[config.mk]
export PLATFORM = asap7
export DESIGN_NAME = onewire_rx_assembler_flat
export DESIGN_NICKNAME = d
export VERILOG_FILES = /design/src/rtl/onewire_rx_assembler_if.sv /design/src/rtl/onewire_rx_assembler.sv /design/src/flat_wrapper.sv
export SDC_FILE = /design/constraint.sdc
export NUM_CORES = 1
export LEC_CHECK = 0
export BUFFER_PORTS_ARGS = -buffer_cell BUFx4_ASAP7_75t_R
export CAP_MARGIN = 20
export CORE_MARGIN = 1
export CORE_UTILIZATION = 39
export CORNER = TC
export DETAILED_ROUTE_END_ITERATION = 16
export PLACE_DENSITY = 0.59
export SETUP_SLACK_MARGIN = 40.0
export SYNTH_ARGS = -nofsm -noshare
export SYNTH_HDL_FRONTEND = slang
export SYNTH_SLANG_ARGS = --single-unit
export TNS_END_PERCENT = 50
[constraint.sdc]
# times in ps, capacitances in fF
create_clock -name clk -period 840 [get_ports clk]
set_input_delay 168 -clock clk [delete_from_list [all_inputs] [get_ports clk]]
set_output_delay 168 -clock clk [all_outputs]
set_load 10 [all_outputs]
[src/rtl/onewire_rx_assembler_if.sv]
// rtl/onewire_rx_assembler_if.sv - bit-level handshake and frame result bundle for onewire_rx_assembler
interface onewire_rx_assembler_if;
   logic        start;
   logic        bit_valid;
   logic        bit_value;
   logic        busy;
   logic        byte_valid;
   logic [7:0]  byte_data;
   logic        frame_valid;
   logic [15:0] temp_raw;
   logic        crc_ok;

   modport master (
      output start, bit_valid, bit_value,
      input  busy, byte_valid, byte_data, frame_valid, temp_raw, crc_ok
   );

   modport slave (
      input  start, bit_valid, bit_value,
      output busy, byte_valid, byte_data, frame_valid, temp_raw, crc_ok
   );
endinterface

[src/rtl/onewire_rx_assembler.sv]
// rtl/onewire_rx_assembler.sv - LSB-first byte/frame assembler for 1-Wire read slots; CRC-8 check built only with ONEWIRE_RX_CRC_EN
module onewire_rx_assembler #(
   parameter int NUM_BYTES    = 9,
   parameter int TEMP_LSB_IDX = 0
) (
   input  logic                  clk,
   input  logic                  rst_n,
   onewire_rx_assembler_if.slave bus
);

   localparam logic [3:0] LSB_IDX  = 4'(TEMP_LSB_IDX);
   localparam logic [3:0] MSB_IDX  = 4'(TEMP_LSB_IDX + 1);
   localparam logic [3:0] LAST_IDX = 4'(NUM_BYTES - 1);

   typedef enum logic [1:0] {IDLE, COLLECT, DONE} state_t;

   state_t      state_q;
   logic [2:0]  bit_cnt_q;
   logic [3:0]  byte_cnt_q;
   logic [7:0]  shift_q, shift_d;
   logic [7:0]  temp_lsb_q, temp_lsb_d;
   logic [7:0]  temp_msb_q, temp_msb_d;
   logic        busy_q;
   logic        byte_valid_q;
   logic [7:0]  byte_data_q;
   logic        frame_valid_q;
   logic [15:0] temp_raw_q;
   logic        crc_ok_q, crc_ok_d;
   logic        take_bit, byte_done, frame_done;
`ifdef ONEWIRE_RX_CRC_EN
   logic [7:0]  crc_q, crc_d;
   logic        crc_fb;
`endif

   // Next-state datapath values for the bit being accepted this cycle
   always_comb begin
      // start has priority: a bit arriving with start belongs to no frame
      take_bit   = (state_q == COLLECT) && bus.bit_valid && !bus.start;
      byte_done  = take_bit && (bit_cnt_q == 3'd7);
      frame_done = byte_done && (byte_cnt_q == LAST_IDX);
      shift_d    = {bus.bit_value, shift_q[7:1]};
      temp_lsb_d = (byte_done && byte_cnt_q == LSB_IDX) ? shift_d : temp_lsb_q;
      temp_msb_d = (byte_done && byte_cnt_q == MSB_IDX) ? shift_d : temp_msb_q;
`ifdef ONEWIRE_RX_CRC_EN
      crc_fb     = crc_q[0] ^ bus.bit_value;
      crc_d      = (crc_q >> 1) ^ (crc_fb ? 8'h8C : 8'h00);
      // a frame whose trailing CRC byte matches leaves the register at zero
      crc_ok_d   = (crc_d == 8'h00);
`else
      crc_ok_d   = 1'b1;
`endif
   end

   // Frame FSM with registered outputs; byte/frame results appear one cycle after the closing bit
   always_ff @(posedge clk) begin
      if (!rst_n) begin
         state_q       <= IDLE;
         bit_cnt_q     <= 3'd0;
         byte_cnt_q    <= 4'd0;
         shift_q       <= 8'h00;
         temp_lsb_q    <= 8'h00;
         temp_msb_q    <= 8'h00;
         busy_q        <= 1'b0;
         byte_valid_q  <= 1'b0;
         byte_data_q   <= 8'h00;
         frame_valid_q <= 1'b0;
         temp_raw_q    <= 16'h0000;
         crc_ok_q      <= 1'b0;
`ifdef ONEWIRE_RX_CRC_EN
         crc_q         <= 8'h00;
`endif
      end else begin
         byte_valid_q  <= 1'b0;
         frame_valid_q <= 1'b0;
         if (bus.start) begin
            // arm or re-arm; an aborted frame leaves temp_raw/crc_ok untouched
            state_q    <= COLLECT;
            busy_q     <= 1'b1;
            bit_cnt_q  <= 3'd0;
            byte_cnt_q <= 4'd0;
            shift_q    <= 8'h00;
            temp_lsb_q <= 8'h00;
            temp_msb_q <= 8'h00;
`ifdef ONEWIRE_RX_CRC_EN
            crc_q      <= 8'h00;
`endif
         end else begin
            case (state_q)
               IDLE: begin
                  state_q <= IDLE;
               end
               COLLECT: begin
                  if (take_bit) begin
                     shift_q    <= shift_d;
                     bit_cnt_q  <= bit_cnt_q + 3'd1;
                     temp_lsb_q <= temp_lsb_d;
                     temp_msb_q <= temp_msb_d;
`ifdef ONEWIRE_RX_CRC_EN
                     crc_q      <= crc_d;
`endif
                     if (byte_done) begin
                        byte_valid_q <= 1'b1;
                        byte_data_q  <= shift_d;
                        byte_cnt_q   <= byte_cnt_q + 4'd1;
                     end
                     if (frame_done) begin
                        state_q       <= DONE;
                        frame_valid_q <= 1'b1;
                        busy_q        <= 1'b0;
                        temp_raw_q    <= {temp_msb_d, temp_lsb_d};
                        crc_ok_q      <= crc_ok_d;
                     end
                  end
               end
               DONE: begin
                  state_q <= IDLE;
               end
               default: begin
                  state_q <= IDLE;
               end
            endcase
         end
      end
   end

   assign bus.busy        = busy_q;
   assign bus.byte_valid  = byte_valid_q;
   assign bus.byte_data   = byte_data_q;
   assign bus.frame_valid = frame_valid_q;
   assign bus.temp_raw    = temp_raw_q;
   assign bus.crc_ok      = crc_ok_q;

endmodule

[src/flat_wrapper.sv]
// flat-port wrapper written by rule: the top's interface ports become plain ports
module onewire_rx_assembler_flat 
#(
   parameter int NUM_BYTES    = 9,
   parameter int TEMP_LSB_IDX = 0
)
  (clk, rst_n, bus_start, bus_bit_valid, bus_bit_value, bus_busy, bus_byte_valid, bus_byte_data, bus_frame_valid, bus_temp_raw, bus_crc_ok);
  onewire_rx_assembler_if bus_i ();
  input  logic clk;
  input  logic rst_n;
  input wire logic [$bits(bus_i.start)-1:0] bus_start;
  input wire logic [$bits(bus_i.bit_valid)-1:0] bus_bit_valid;
  input wire logic [$bits(bus_i.bit_value)-1:0] bus_bit_value;
  output wire logic [$bits(bus_i.busy)-1:0] bus_busy;
  output wire logic [$bits(bus_i.byte_valid)-1:0] bus_byte_valid;
  output wire logic [$bits(bus_i.byte_data)-1:0] bus_byte_data;
  output wire logic [$bits(bus_i.frame_valid)-1:0] bus_frame_valid;
  output wire logic [$bits(bus_i.temp_raw)-1:0] bus_temp_raw;
  output wire logic [$bits(bus_i.crc_ok)-1:0] bus_crc_ok;
  assign bus_i.start = bus_start;
  assign bus_i.bit_valid = bus_bit_valid;
  assign bus_i.bit_value = bus_bit_value;
  assign bus_busy = bus_i.busy;
  assign bus_byte_valid = bus_i.byte_valid;
  assign bus_byte_data = bus_i.byte_data;
  assign bus_frame_valid = bus_i.frame_valid;
  assign bus_temp_raw = bus_i.temp_raw;
  assign bus_crc_ok = bus_i.crc_ok;
  onewire_rx_assembler #(.NUM_BYTES(NUM_BYTES), .TEMP_LSB_IDX(TEMP_LSB_IDX)) u_core (.clk(clk), .rst_n(rst_n), .bus(bus_i));
endmodule
# Word level (Yosys, flattened, before mapping)
# Index checks and enable logic that the tools add are counted.
dict set report totals {
  regBits 61
  in_bits 5
  out_inout_bits 28
  wordCells 58
}
dict set report classes {
  add_sub_neg 2
  n_eq_ne 6
  muxes 12
  bitwise 4
  reduce_logical 21
}
# cell count
set ops {}
lappend ops {{$mux W8} 2}
lappend ops {{$mux W1} 10}
lappend ops {{$reduce_and A4 Y1} 2}
lappend ops {{$logic_and A1 B1 Y1} 6}
lappend ops {{$ne A3 B2 Y1 const B} 2}
lappend ops {{$reduce_and A2 Y1} 3}
lappend ops {{$reduce_and A3 Y1} 2}
lappend ops {{$reduce_bool A2 Y1} 3}
lappend ops {{$add A4 B1 Y4 const B} 1}
lappend ops {{$eq A4 B1 Y1 const B} 1}
lappend ops {{$eq A4 B4 Y1 const B} 1}
lappend ops {{$logic_not A4 Y1} 1}
lappend ops {{$not A1 Y1} 4}
lappend ops {{$reduce_or A4 Y1} 1}
lappend ops {{$add A3 B1 Y3 const B} 1}
lappend ops {{$eq A3 B3 Y1 const B} 1}
lappend ops {{$reduce_or A3 Y1} 1}
lappend ops {{$eq A2 B1 Y1 const B} 1}
lappend ops {{$reduce_or A2 Y1} 1}
lappend ops {{$logic_not A1 Y1} 1}

# Depth between registers and ports, before layout
# Gate-level depths: netlist (run 1).
dict set report depth {
  ltp_word 9
  ltp_mapped 6
  mapped_depth_nobuf 4
}

# Least setup slack after synthesis (run 1)
# No wires, ideal clock.
dict set report synth_timing {
  kind {input to register}
  start {in bus_start}
  end {reg u_core.temp_raw_q[10] (netlist: u_core.bus.temp_raw[10])}
  arrival_time_ps 346.3
  path_slack_ps 473.3
  cell_stages 6
  n_path_buf 2
  path_cell_list {INVx1 AND5x2 AND4x1 BUFx2 BUFx2 OA211x2}
}
dict set report synth_between {
  elab_chain_len 5
  word_cells_on_any_way 8
}
# item line
set synth_rtl {}
lappend synth_rtl {{start, declared} flat_wrapper.sv:11} ;# input wire logic [$bits(bus_i.start)-1:0] bus_start;
lappend synth_rtl {{$logic_not A1 Y1} onewire_rx_assembler.sv:38} ;# take_bit = (state_q == COLLECT) && bus.bit_valid && !bus.start;
lappend synth_rtl {{$logic_and A1 B1 Y1} onewire_rx_assembler.sv:38}
lappend synth_rtl {{$logic_and A1 B1 Y1} onewire_rx_assembler.sv:39} ;# byte_done = take_bit && (bit_cnt_q == 3'd7);
lappend synth_rtl {{$logic_and A1 B1 Y1, on equally long branches} {onewire_rx_assembler.sv:40, onewire_rx_assembler.sv:43}}
lappend synth_rtl {{$reduce_and A4 Y1 (no source line) / $mux W8 (equally long branches)} --}
lappend synth_rtl {{end signal, assigned} onewire_rx_assembler.sv:110} ;# temp_raw_q <= {temp_msb_d, temp_lsb_d};
lappend synth_rtl {{end, declared} onewire_rx_assembler.sv:27} ;# logic [15:0] temp_raw_q;
# Parallel ways exist; a longest one is shown, timed or not.
# A chain may end at the register's enable or synchronous reset.

# Worst setup path in the final report (run 1)
dict set report layout_timing {
  start {in bus_bit_valid}
  end {reg u_core.temp_msb_q[3]}
}
dict set report layout_between {
  elab_chain_len 5
  word_cells_on_any_way 6
}
# item line
set layout_rtl {}
lappend layout_rtl {{start, declared} flat_wrapper.sv:12} ;# input wire logic [$bits(bus_i.bit_valid)-1:0] bus_bit_valid;
lappend layout_rtl {{$logic_and A1 B1 Y1 (*) (2 in series)} onewire_rx_assembler.sv:38}
lappend layout_rtl {{$logic_and A1 B1 Y1} onewire_rx_assembler.sv:39}
lappend layout_rtl {{$logic_and A1 B1 Y1} onewire_rx_assembler.sv:43} ;# temp_msb_d = (byte_done && byte_cnt_q == MSB_IDX) ? shift_d : temp_msb_q;
lappend layout_rtl {{$mux W8} onewire_rx_assembler.sv:43}
lappend layout_rtl {{end signal, assigned} onewire_rx_assembler.sv:97} ;# temp_msb_q <= temp_msb_d;
lappend layout_rtl {{end, declared} onewire_rx_assembler.sv:22} ;# logic [7:0] temp_msb_q, temp_msb_d;
# Mark *: on every way between the ends. The rest lies on a longest branch, timed or not.

==> results by group, run 1 <==
Outcome
  – Status: finished clean

Yosys
  – Most common cell in the netlist: INVx1
  – Largest family of logic cells by synthesized area: simple AND/OR/NAND/NOR gates
  – Primary FF master, synth: DFFHQNx1
  – Post-synthesis async set-or-reset flop share: 0
  – Synth top cells by count: 62 x INVx1, 60 x DFFHQNx1, 46 x OA211x2
  – Synthesized Nets: around 290
  – Compound-Gate Fraction of Synth Area: 0.198
  – XOR/XNOR share of the synthesized area: 0.00430
  – Post-synthesis sequential area ratio: 0.469
  – Area contributors post-synth: DFFHQNx1 47%, OA211x2 14%, INVx1 7.3%
  – Area share of the largest cell type after synthesis: 0.469
  – YS warnings: 1
  – Netlist cell types: 24
  – Yosys top cell by area: DFFHQNx1
  – Synthesized netlist cell count: ~280
  – Flops & latches, synth: 60
  – Post-Syn Area: ~37 um^2
  – Adder-Cell Fraction of Synth Area: 0
  – Simple-gate area share of the yosys netlist: 0.206
  – Synthesized area per cell: approximately 0.13 um^2

Clock network
  – Root Buffer: BUFx2
  – Clock-pin slew on the worst setup and hold paths: approximately 29 ps
  – CTS H-tree lvls: 3
  – Clock latency at the later pin of the worst-skew pair: approximately 61 ps
  – Num CTS Buffers: 9
  – CTS tree: built
  – Clock buffer depth: 2
  – Cts hold-fix bufs: 0
  – CTS Sinks: 60
  – CTS resizes: 0
  – Post-CTS Setup Inserts: 0

Route
  – Total Wirelength: between 600 and 700 um
  – M3 WL: approximately 280 um
  – M2 Wirelength: 304 um
  – Drt first-iter violations: between 100 and 150
  – DR vias/cell: between 6 and 7
  – First-pass DRT Iterations: 3
  – Wire per inst: 1.74 um
  – # DRC: 0
  – Antenna-violating nets left: 0
  – M4 WL: ~47 um
  – Via Count: 2454

Floorplanning
  – Die W: about 12 um
  – Die Height: about 12 um
  – I/O pins: 33
  – Initial cell density of the core: 0.406
  – Die area: between 100 and 150 um^2
  – Num rows: 35
  – Core area: 91.9 um^2

Final layout
  – P&R area growth vs syn: 13.6%
  – Share of layout cells above drive strength 1: 0.376
  – Antenna Cells: 0
  – Nets: slightly above 300
  – Filler cells: 469

Worst setup path
  – Worst path max stage delay: roughly 55 ps
  – Worst Path Required: approximately 900 ps
  – Slowest library cell on the worst path: NOR3x1
  – R2R Setup Slk: 496 ps
  – Cell family with most CP delay: simple AND/OR/NAND/NOR gates
  – CP Launch Type: input pin
  – Crit path cell chain: BUFx4 > INVx1 > OR5x1 > BUFx3 > NOR3x1 > OA211x2
  – Buffers & Inverters on Critical Path: 3
  – Critical Path Fanout Max: 49
  – Critical path arrival: 401 ps
  – Critical path class: in -> reg
  – Critical Path End Type: register

Power
  – LEAKAGE: approximately 40 nW
  – Pwr per Cell Area: ~3500 nW/um^2
  – Total power draw: between 0.1 and 0.15 mW
  – Maximum vdd drop: just over 0.9 mV

Placed design
  – Post-DP HPWL: roughly 420 um
  – PortBufs: 32
  – Routability Congestion: 0.533
  – Pre-CTS WS: between 400 and 500 ps

STA
  – Final hold violations: 0
  – Fmax: ~2.8 GHz
  – Worst clock skew: 5.76 ps
  – Final worst setup slack: just under 500 ps
  – Setup TNS: 0 ps
  – Max-slew headroom: 0.560
  – Minimum clock period: 356 ps
  – Tcrit/Tclk final: 0.423
  – RSZ-0062 raised after global routing: no
  – Setup violators final: 0
  – Slew Limit Fails: 0
  – Tightest Pin Transition: 141 ps

Global route
  – Largest net degree at the start of global routing: 50
  – Vias in the first global route: about 2200
  – GRT Overall Usage: 0.0599
  – Total grt overflow: 0
  – First-pass GRT wire length: around 1100 um

Min path
  – Hold Path Class: reg -> reg

Run
  – Max Cap Viol: 0
cell usage in the layout (no fill, tap or decap):
cell type | netlist | routed
NOR2x1 | 1 | 1
INVx1 | 62 | 62
NAND3x1 | 1 | 1
AND4x1 | 3 | 3
NOR3x1 | 2 | 2
OR5x1 | 10 | 10
OAI21x1 | 2 | 2
DFFHQNx1 | 60 | 60
AO21x1 | 1 | 1
AO31x2 | 1 | 1
BUFx4 | 0 | 32
AND3x1 | 4 | 4
OR3x1 | 10 | 10
XOR2x2 | 1 | 1
OR4x1 | 26 | 26
AND2x2 | 6 | 6
OA21x2 | 6 | 6
AND5x2 | 1 | 1
NAND2x1 | 9 | 9
BUFx2 | 21 | 10
OA211x2 | 46 | 46
OA31x2 | 4 | 4
BUFx10 | 0 | 3
BUFx3 | 2 | 2
BUFx4f | 0 | 1
OR2x2 | 2 | 2
final timing paths:
path,startpoint,endpoint,cells past startpoint
max,bus_bit_valid,u_core.temp_msb_q[3]$_SDFFE_PP0P_,6
min,u_core.bus.crc_ok$_SDFFE_PN0P_,u_core.bus.crc_ok$_SDFFE_PN0P_,2
max reg2reg,u_core.bit_cnt_q[2]$_SDFFE_PP0P_,u_core.bus.temp_raw[13]$_SDFFE_PN0P_,4
min reg2reg,u_core.bus.crc_ok$_SDFFE_PN0P_,u_core.bus.crc_ok$_SDFFE_PN0P_,2
area by class of cell:
cell class,count,area [um^2],share of cell area
timing repair buffer,34,3.44,0.0811
tap,70,2.04,0.0481
inverter,62,2.71,0.0639
sequential,60,17.5,0.413
multi-input combinational,136,15.3,0.360
clock buffer,14,1.46,0.0344
worst register-to-register path, stage by stage, from the launching register on:
cell,delay (ps)
DFFHQNx1,52
BUFx3,46
INVx1,89
AND4x1,93
OA211x2,53
state kept, by name (all words and copies together), names as in the netlist:
signal	count
u_core.bit_cnt_q	3
u_core.temp_lsb_q	8
u_core.bus.temp_raw	16
u_core.temp_msb_q	8
u_core.state_q	2
u_core.bus.byte_valid	1
u_core.bus.byte_data	8
u_core.bus.crc_ok	1
u_core.bus.busy	1
u_core.shift_q	7
u_core.bus.frame_valid	1
u_core.byte_cnt_q	4
power by group:
group,internal [mW],leakage (nW),switching [mW]
Sequential,0.0843,13.1,0.000270
Clock,0.0288,1.74,0.0284
Combinational,0.00187,25.6,0.00286
Total,0.115,40.5,0.0315
per-layer routing:
layer / vias to the layer above / global-route usage / part of all wire
M1: 1022 / - / -
M2: 1304 / 0.149 / 0.46
M3: 103 / 0.102 / 0.43
M4: 25 / 0.0210 / 0.072
M5: 0 / 0.0245 / 0.031
M6: 0 / 0 / 0
M7: - / 0 / 0
kinds of logic (layout without fill, tap and decap cells):
| family | count (synthesis) | in the layout |
|---|---|---|
| AND/OR/NAND/NOR | 75 | 75 |
| flip-flops | 60 | 60 |
| XOR/XNOR | 1 | 1 |
| buffers and inverters | 86 | 110 |
| AO/OA/AOI/OAI | 60 | 60 |
stage by stage:
| step | hold slack (ps) | util | area (um^2) | cells |
|---|---|---|---|---|
| after detailed placement | 67.5 | 0.446 | 41.0 | 362 |
| after global routing | 69.9 | 0.462 | 42.4 | 376 |
| after CTS | 66.9 | 0.462 | 42.4 | 376 |
| final | 67.4 | 0.462 | 42.4 | 376 |
| after floorplan | 66.7 | - | 37.3 | 282 |
| after global placement | 68.5 | 0.446 | 41.0 | 362 |
(Power assumes the default switching activity.)
==> run 2: changes to the inputs <==
--- a/config.mk
+++ b/config.mk
@@ -11,7 +11,7 @@
 export CORE_UTILIZATION = 39
 export CORNER = TC
 export DETAILED_ROUTE_END_ITERATION = 16
-export PLACE_DENSITY = 0.59
+export PLACE_DENSITY = 0.61
 export SETUP_SLACK_MARGIN = 40.0
 export SYNTH_ARGS = -nofsm -noshare
 export SYNTH_HDL_FRONTEND = slang
==> constraint.sdc (replaced) <==
# times in ps, capacitances in fF
create_clock -name clk -period 320 [get_ports clk]
set_input_delay 64 -clock clk [delete_from_list [all_inputs] [get_ports clk]]
set_output_delay 64 -clock clk [all_outputs]
set_load 10 [all_outputs]
==> run 2 against run 1 <==
Wire length grew 2.6%. Sequential power grew to 2.6 times the previous value. Sequential cell count is the same. Clock power grew to 2.9 times the previous value. Largest cell class unchanged.
==> results by group, run 2 (synthesis gave the netlist of run 1 again) <==
Outcome
  – Status: finished clean

Min path
  – Hold Path Class: in -> reg

STA
  – Final hold violations: 0
  – Minimum clock period: 274 ps
  – Tcrit/Tclk final: 0.856
  – Hold WS: approximately 31 ps
  – Setup violators final: 0
  – Setup TNS: 0 ps
  – Max-slew headroom: 0.610
  – RSZ-0062 raised after global routing: yes
  – Worst clock skew: about 5.4 ps
  – Tightest Pin Transition: ~120 ps
  – Fmax: ~3.6 GHz
  – Slew Limit Fails: 0

Final layout
  – Commonest non-fill, non-tap cells in the layout: 62 x INVx1, 60 x DFFHQNx1, 46 x OA211x2, 32 x BUFx4, 26 x OR4x1
  – Largest register FFs: 16
  – Commonest non-fill, non-tap cell in the layout: INVx1
  – Nets: 313
  – Filler cells: 486
  – Antenna Cells: 0
  – Share of layout cells above drive strength 1: 0.396
  – P&R area growth vs syn: 16.3%
  – Final non-filler cell total: between 300 and 400

Route
  – Total Wirelength: ~670 um
  – Drt first-iter violations: ~70
  – DR vias/cell: 6.66
  – Antenna-violating nets left: 0
  – First-pass DRT Iterations: 4
  – Via Count: approximately 2500
  – Wire per inst: about 1.8 um
  – # DRC: 0

Global route
  – Largest net degree at the start of global routing: 49
  – GRT Overall Usage: 0.0621
  – First-pass GRT wire length: 1120 um
  – Vias in the first global route: 2373
  – Total grt overflow: 0

Power
  – LEAKAGE: roughly 42 nW
  – Pwr per Cell Area: 9260 nW/um^2
  – Total power draw: about 0.40 mW
  – Maximum vdd drop: 2.52 mV

Floorplanning
  – Die W: 11.8 um
  – Num rows: 35
  – Initial cell density of the core: 0.406
  – I/O pins: 33
  – Die Height: about 12 um
  – Die area: between 100 and 150 um^2
  – Core area: approximately 92 um^2

Worst setup path
  – Critical Path End Type: register
  – Critical Path Fanout Max: 39
  – CP Launch Type: register
  – Worst Path Required: roughly 380 ps
  – Critical path class: reg -> reg
  – Critical path arrival: 333 ps

Run
  – Max Cap Viol: 0

Clock network
  – CTS Sinks: 60
  – Root Buffer: BUFx2
  – Clock buffer depth: 2
  – Num CTS Buffers: 9
  – CTS H-tree lvls: 3
  – CTS tree: built
  – Clock-pin slew on the worst setup and hold paths: about 32 ps
  – Clock latency at the later pin of the worst-skew pair: approximately 62 ps

Placed design
  – Routability Congestion: 0.528
  – Dpl cells: 365
  – Post-DP HPWL: approximately 440 um
  – PortBufs: 32
[run 2: critical path: stages (launching register included)]
cell and delay (ps):
DFFHQNx1 58, OR2x2 26, OR5x1 53, BUFx10 35
OR5x1 52, OA211x2 37
[run 2: repair_timing]
item                       CTS  global route
resized for setup            1             3
setup buffers                2             0
pin swaps                    0             1
setup endpoints to repair   15             9
hold buffers                 0             0
[run 2: path summary, 6_finish.rpt]
path	depth (start not counted)	slack, ps	endpoint	startpoint
worst max-delay path	5	46	u_core.temp_lsb_q[4]$_SDFFE_PP0P_	u_core.bit_cnt_q[1]$_SDFFE_PP0P_
worst max register to register	5	46	u_core.temp_lsb_q[4]$_SDFFE_PP0P_	u_core.bit_cnt_q[1]$_SDFFE_PP0P_
worst min-delay path	2	31	u_core.bus.busy$_SDFFE_PN0P_	bus_start
worst min register to register	2	68	u_core.bus.crc_ok$_SDFFE_PN0P_	u_core.bus.crc_ok$_SDFFE_PN0P_
[run 2: through the flow]
step / setup WS [ps] / utilization / cell area (um^2)
2_1_floorplan: 43.7 / - / 37.3
3_3_place_gp: 33.3 / 0.450 / 41.3
3_5_place_dp: 30.5 / 0.450 / 41.3
4_1_cts: 48.8 / 0.472 / 43.3
5_1_grt: 38.8 / 0.473 / 43.4
6_report: 46.0 / 0.473 / 43.4
[run 2: final cells by class]
| cell class | count | area, um^2 | share of cell area |
|---|---|---|---|
| clock buffer | 14 | 1.56 | 0.0359 |
| clock inverter | 2 | 0.146 | 0.00336 |
| inverter | 62 | 2.71 | 0.0625 |
| multi-input combinational | 136 | 15.4 | 0.355 |
| sequential | 60 | 17.5 | 0.403 |
| tap | 70 | 2.04 | 0.0470 |
| timing repair buffer | 39 | 4.05 | 0.0934 |
[run 2: where the power goes]
part,internal [mW],total (mW),switching (mW)
Combinational,0.00510,0.0128,0.00764
Clock,0.0861,0.168,0.0814
Sequential,0.221,0.222,0.000619
[run 2: routing by layer]
metal  share of wire  GRT usage  wire (um)
M2              0.45      0.152        301
M3              0.43      0.105        286
M4             0.097     0.0295         65
M5             0.027     0.0206         18
M6                 0          0          0
M7                 0          0          0
==> run 3: changes to the inputs <==
--- a/config.mk
+++ b/config.mk
@@ -8,10 +8,10 @@
 export BUFFER_PORTS_ARGS = -buffer_cell BUFx4_ASAP7_75t_R
 export CAP_MARGIN = 20
 export CORE_MARGIN = 1
-export CORE_UTILIZATION = 39
+export CORE_UTILIZATION = 52
 export CORNER = TC
 export DETAILED_ROUTE_END_ITERATION = 16
-export PLACE_DENSITY = 0.61
+export PLACE_DENSITY = 0.77
 export SETUP_SLACK_MARGIN = 40.0
 export SYNTH_ARGS = -nofsm -noshare
 export SYNTH_HDL_FRONTEND = slang
==> constraint.sdc (replaced) <==
# times in ps, capacitances in fF
create_clock -name clk -period 240 [get_ports clk]
set_input_delay 48 -clock clk [delete_from_list [all_inputs] [get_ports clk]]
set_output_delay 48 -clock clk [all_outputs]
set_load 10 [all_outputs]
==> run 3 against run 2 <==
The run now ends with negative setup slack unresolved. Sequential power grew 33%. Sequential cell count stayed put. Clock power up 26%. Combinational power is 58% higher. Critical endpoint is now u_core.temp_lsb_q[2]$_SDFFE_PP0P_.
==> results by group, run 3 (synthesis gave the netlist of run 1 again) <==
Global route
  – Largest net degree at the start of global routing: 49
  – M3 GRT Util: 0.146
  – Total grt overflow: 0
  – Vias in the first global route: 2424
  – First-pass GRT wire length: roughly 1100 um
  – GRT Max-Usage Layer: M2
  – GRT Overall Usage: 0.0802
  – M2 global-route usage: 0.192
  – M4 Use GR: 0.0235

Final layout
  – Share of layout cells above drive strength 1: 0.486
  – Commonest non-fill, non-tap cells in the layout: 60 x DFFHQNx1, 46 x OA211x2, 45 x INVx1, 38 x BUFx6f, 26 x OR4x1
  – Multi-input logic area: around 16 um^2
  – Largest register FFs: 16
  – Nets: ~330
  – Filler cells: roughly 370
  – P&R area growth vs syn: 25.7%
  – Final non-filler cell total: slightly below 400
  – Register Area: 17.5 um^2
  – Antenna Cells: 0
  – Commonest non-fill, non-tap cell in the layout: DFFHQNx1

Worst setup path
  – CP Launch Type: register
  – Critical Path Fanout Max: 25
  – Worst Path Required: approximately 300 ps
  – Critical path class: reg -> reg
  – Critical path arrival: 319 ps
  – Critical Path End Type: register

Min path
  – Hold Path Class: in -> reg

Outcome
  – Failing checks: negative setup slack
  – Status: finished with violations

Power
  – Maximum vdd drop: ~2.5 mV
  – LEAKAGE: ~53 nW
  – Pwr per Cell Area: between 10000 and 15000 nW/um^2
  – Total power draw: approximately 0.53 mW

Floorplanning
  – Initial cell density of the core: 0.529
  – Num rows: 31
  – Die area: 110 um^2
  – I/O pins: 33
  – Die Height: 10.5 um
  – Core area: between 70 and 80 um^2
  – Die W: about 10 um

Clock network
  – Cts hold-fix bufs: 0
  – Clock-pin slew on the worst setup and hold paths: 31 ps
  – Clock buffer depth: 2
  – Root Buffer: BUFx2
  – Clock latency at the later pin of the worst-skew pair: approximately 61 ps
  – Num CTS Buffers: 9
  – CTS Sinks: 60
  – CTS H-tree lvls: 3
  – CTS tree: built

STA
  – Minimum clock period: ~260 ps
  – Final worst setup slack: -19.8 ps
  – Worst clock skew: ~5.3 ps
  – Slew Limit Fails: 0
  – RSZ-0062 raised after global routing: yes
  – Tightest Pin Transition: between 70 and 80 ps
  – Setup violators final: 40
  – Hold WS: around 15 ps
  – Final hold violations: 0
  – Max-slew headroom: 0.760
  – Tcrit/Tclk final: 1.08
  – Setup TNS: -420 ps
  – Fmax: a little under 4 GHz

Placed design
  – Post-DP HPWL: about 460 um
  – PortBufs: 32
  – Pre-CTS WS: -24.8 ps
  – Routability Congestion: 0.534
  – Dpl cells: between 300 and 400

Route
  – Drt first-iter violations: between 60 and 70
  – # DRC: 0
  – Total Wirelength: 691 um
  – Antenna-violating nets left: 0
  – Via Count: approximately 2600
  – DR vias/cell: 6.66
  – Wire per inst: around 1.7 um
  – First-pass DRT Iterations: 4

Run
  – Max Cap Viol: 0
==> run 3: changes by cell type in the layout (fill, tap and decap cells not counted), sizes merged <==
cell | previous run | this run
BUF | 53 | 73
==> run 3: final timing paths <==
check	startpoint	endpoint	slack [ps]	depth (start not counted)
min	bus_start	u_core.state_q[0]$_SDFFE_PN0P_	15	2
max	u_core.bit_cnt_q[0]$_SDFFE_PP0P_	u_core.temp_lsb_q[2]$_SDFFE_PP0P_	-20	5
min reg2reg	u_core.bus.crc_ok$_SDFFE_PN0P_	u_core.bus.crc_ok$_SDFFE_PN0P_	69	2
max reg2reg	u_core.bit_cnt_q[0]$_SDFFE_PP0P_	u_core.temp_lsb_q[2]$_SDFFE_PP0P_	-20	5
==> run 3: what timing repair did <==
item	CTS	global route
gates resized for setup	64	25
cloned	1	2
setup buffers	1	2
endpoints found under the setup margin	85	86
pin swaps	14	33
==> run 3: area by class of cell <==
type | instances | share of cell area
Clock buffer | 14 | 0.0311
Timing Repair Buffer | 59 | 0.158
Inverter | 62 | 0.0631
Tap cell | 62 | 0.0385
Sequential cell | 60 | 0.373
Clock inverter | 2 | 0.00311
Multi-Input combinational cell | 136 | 0.333
==> run 3: per-layer routing <==
metal / wire length [um] / vias up
M7: 0 / -
M6: 0 / 0
M5: 20 / 0
M4: 53 / 30
M3: 321 / 142
M2: 295 / 1387
M1: - / 1073
==> run 3: metrics by stage <==
| step | util | area (um^2) |
|---|---|---|
| 2_1_floorplan | - | 37.6 |
| 3_3_place_gp | 0.606 | 42.7 |
| 3_5_place_dp | 0.606 | 42.7 |
| 4_1_cts | 0.652 | 46.0 |
| 5_1_grt | 0.665 | 46.9 |
| 6_report | 0.665 | 46.9 |
==> run 3: report_power, final <==
| part | internal, mW | switching [mW] | total (mW) |
|---|---|---|---|
| clock network | 0.104 | 0.107 | 0.211 |
| registers | 0.295 | 0.000946 | 0.296 |
| logic | 0.00919 | 0.0110 | 0.0202 |
==> run 3: critical path, stage by stage, from the launching register on <==
cell,delay (ps)
DFFHQNx1,58
OR2x2,27
OR5x1,49
BUFx6f,32
OR5x1,50
OA211x2,37
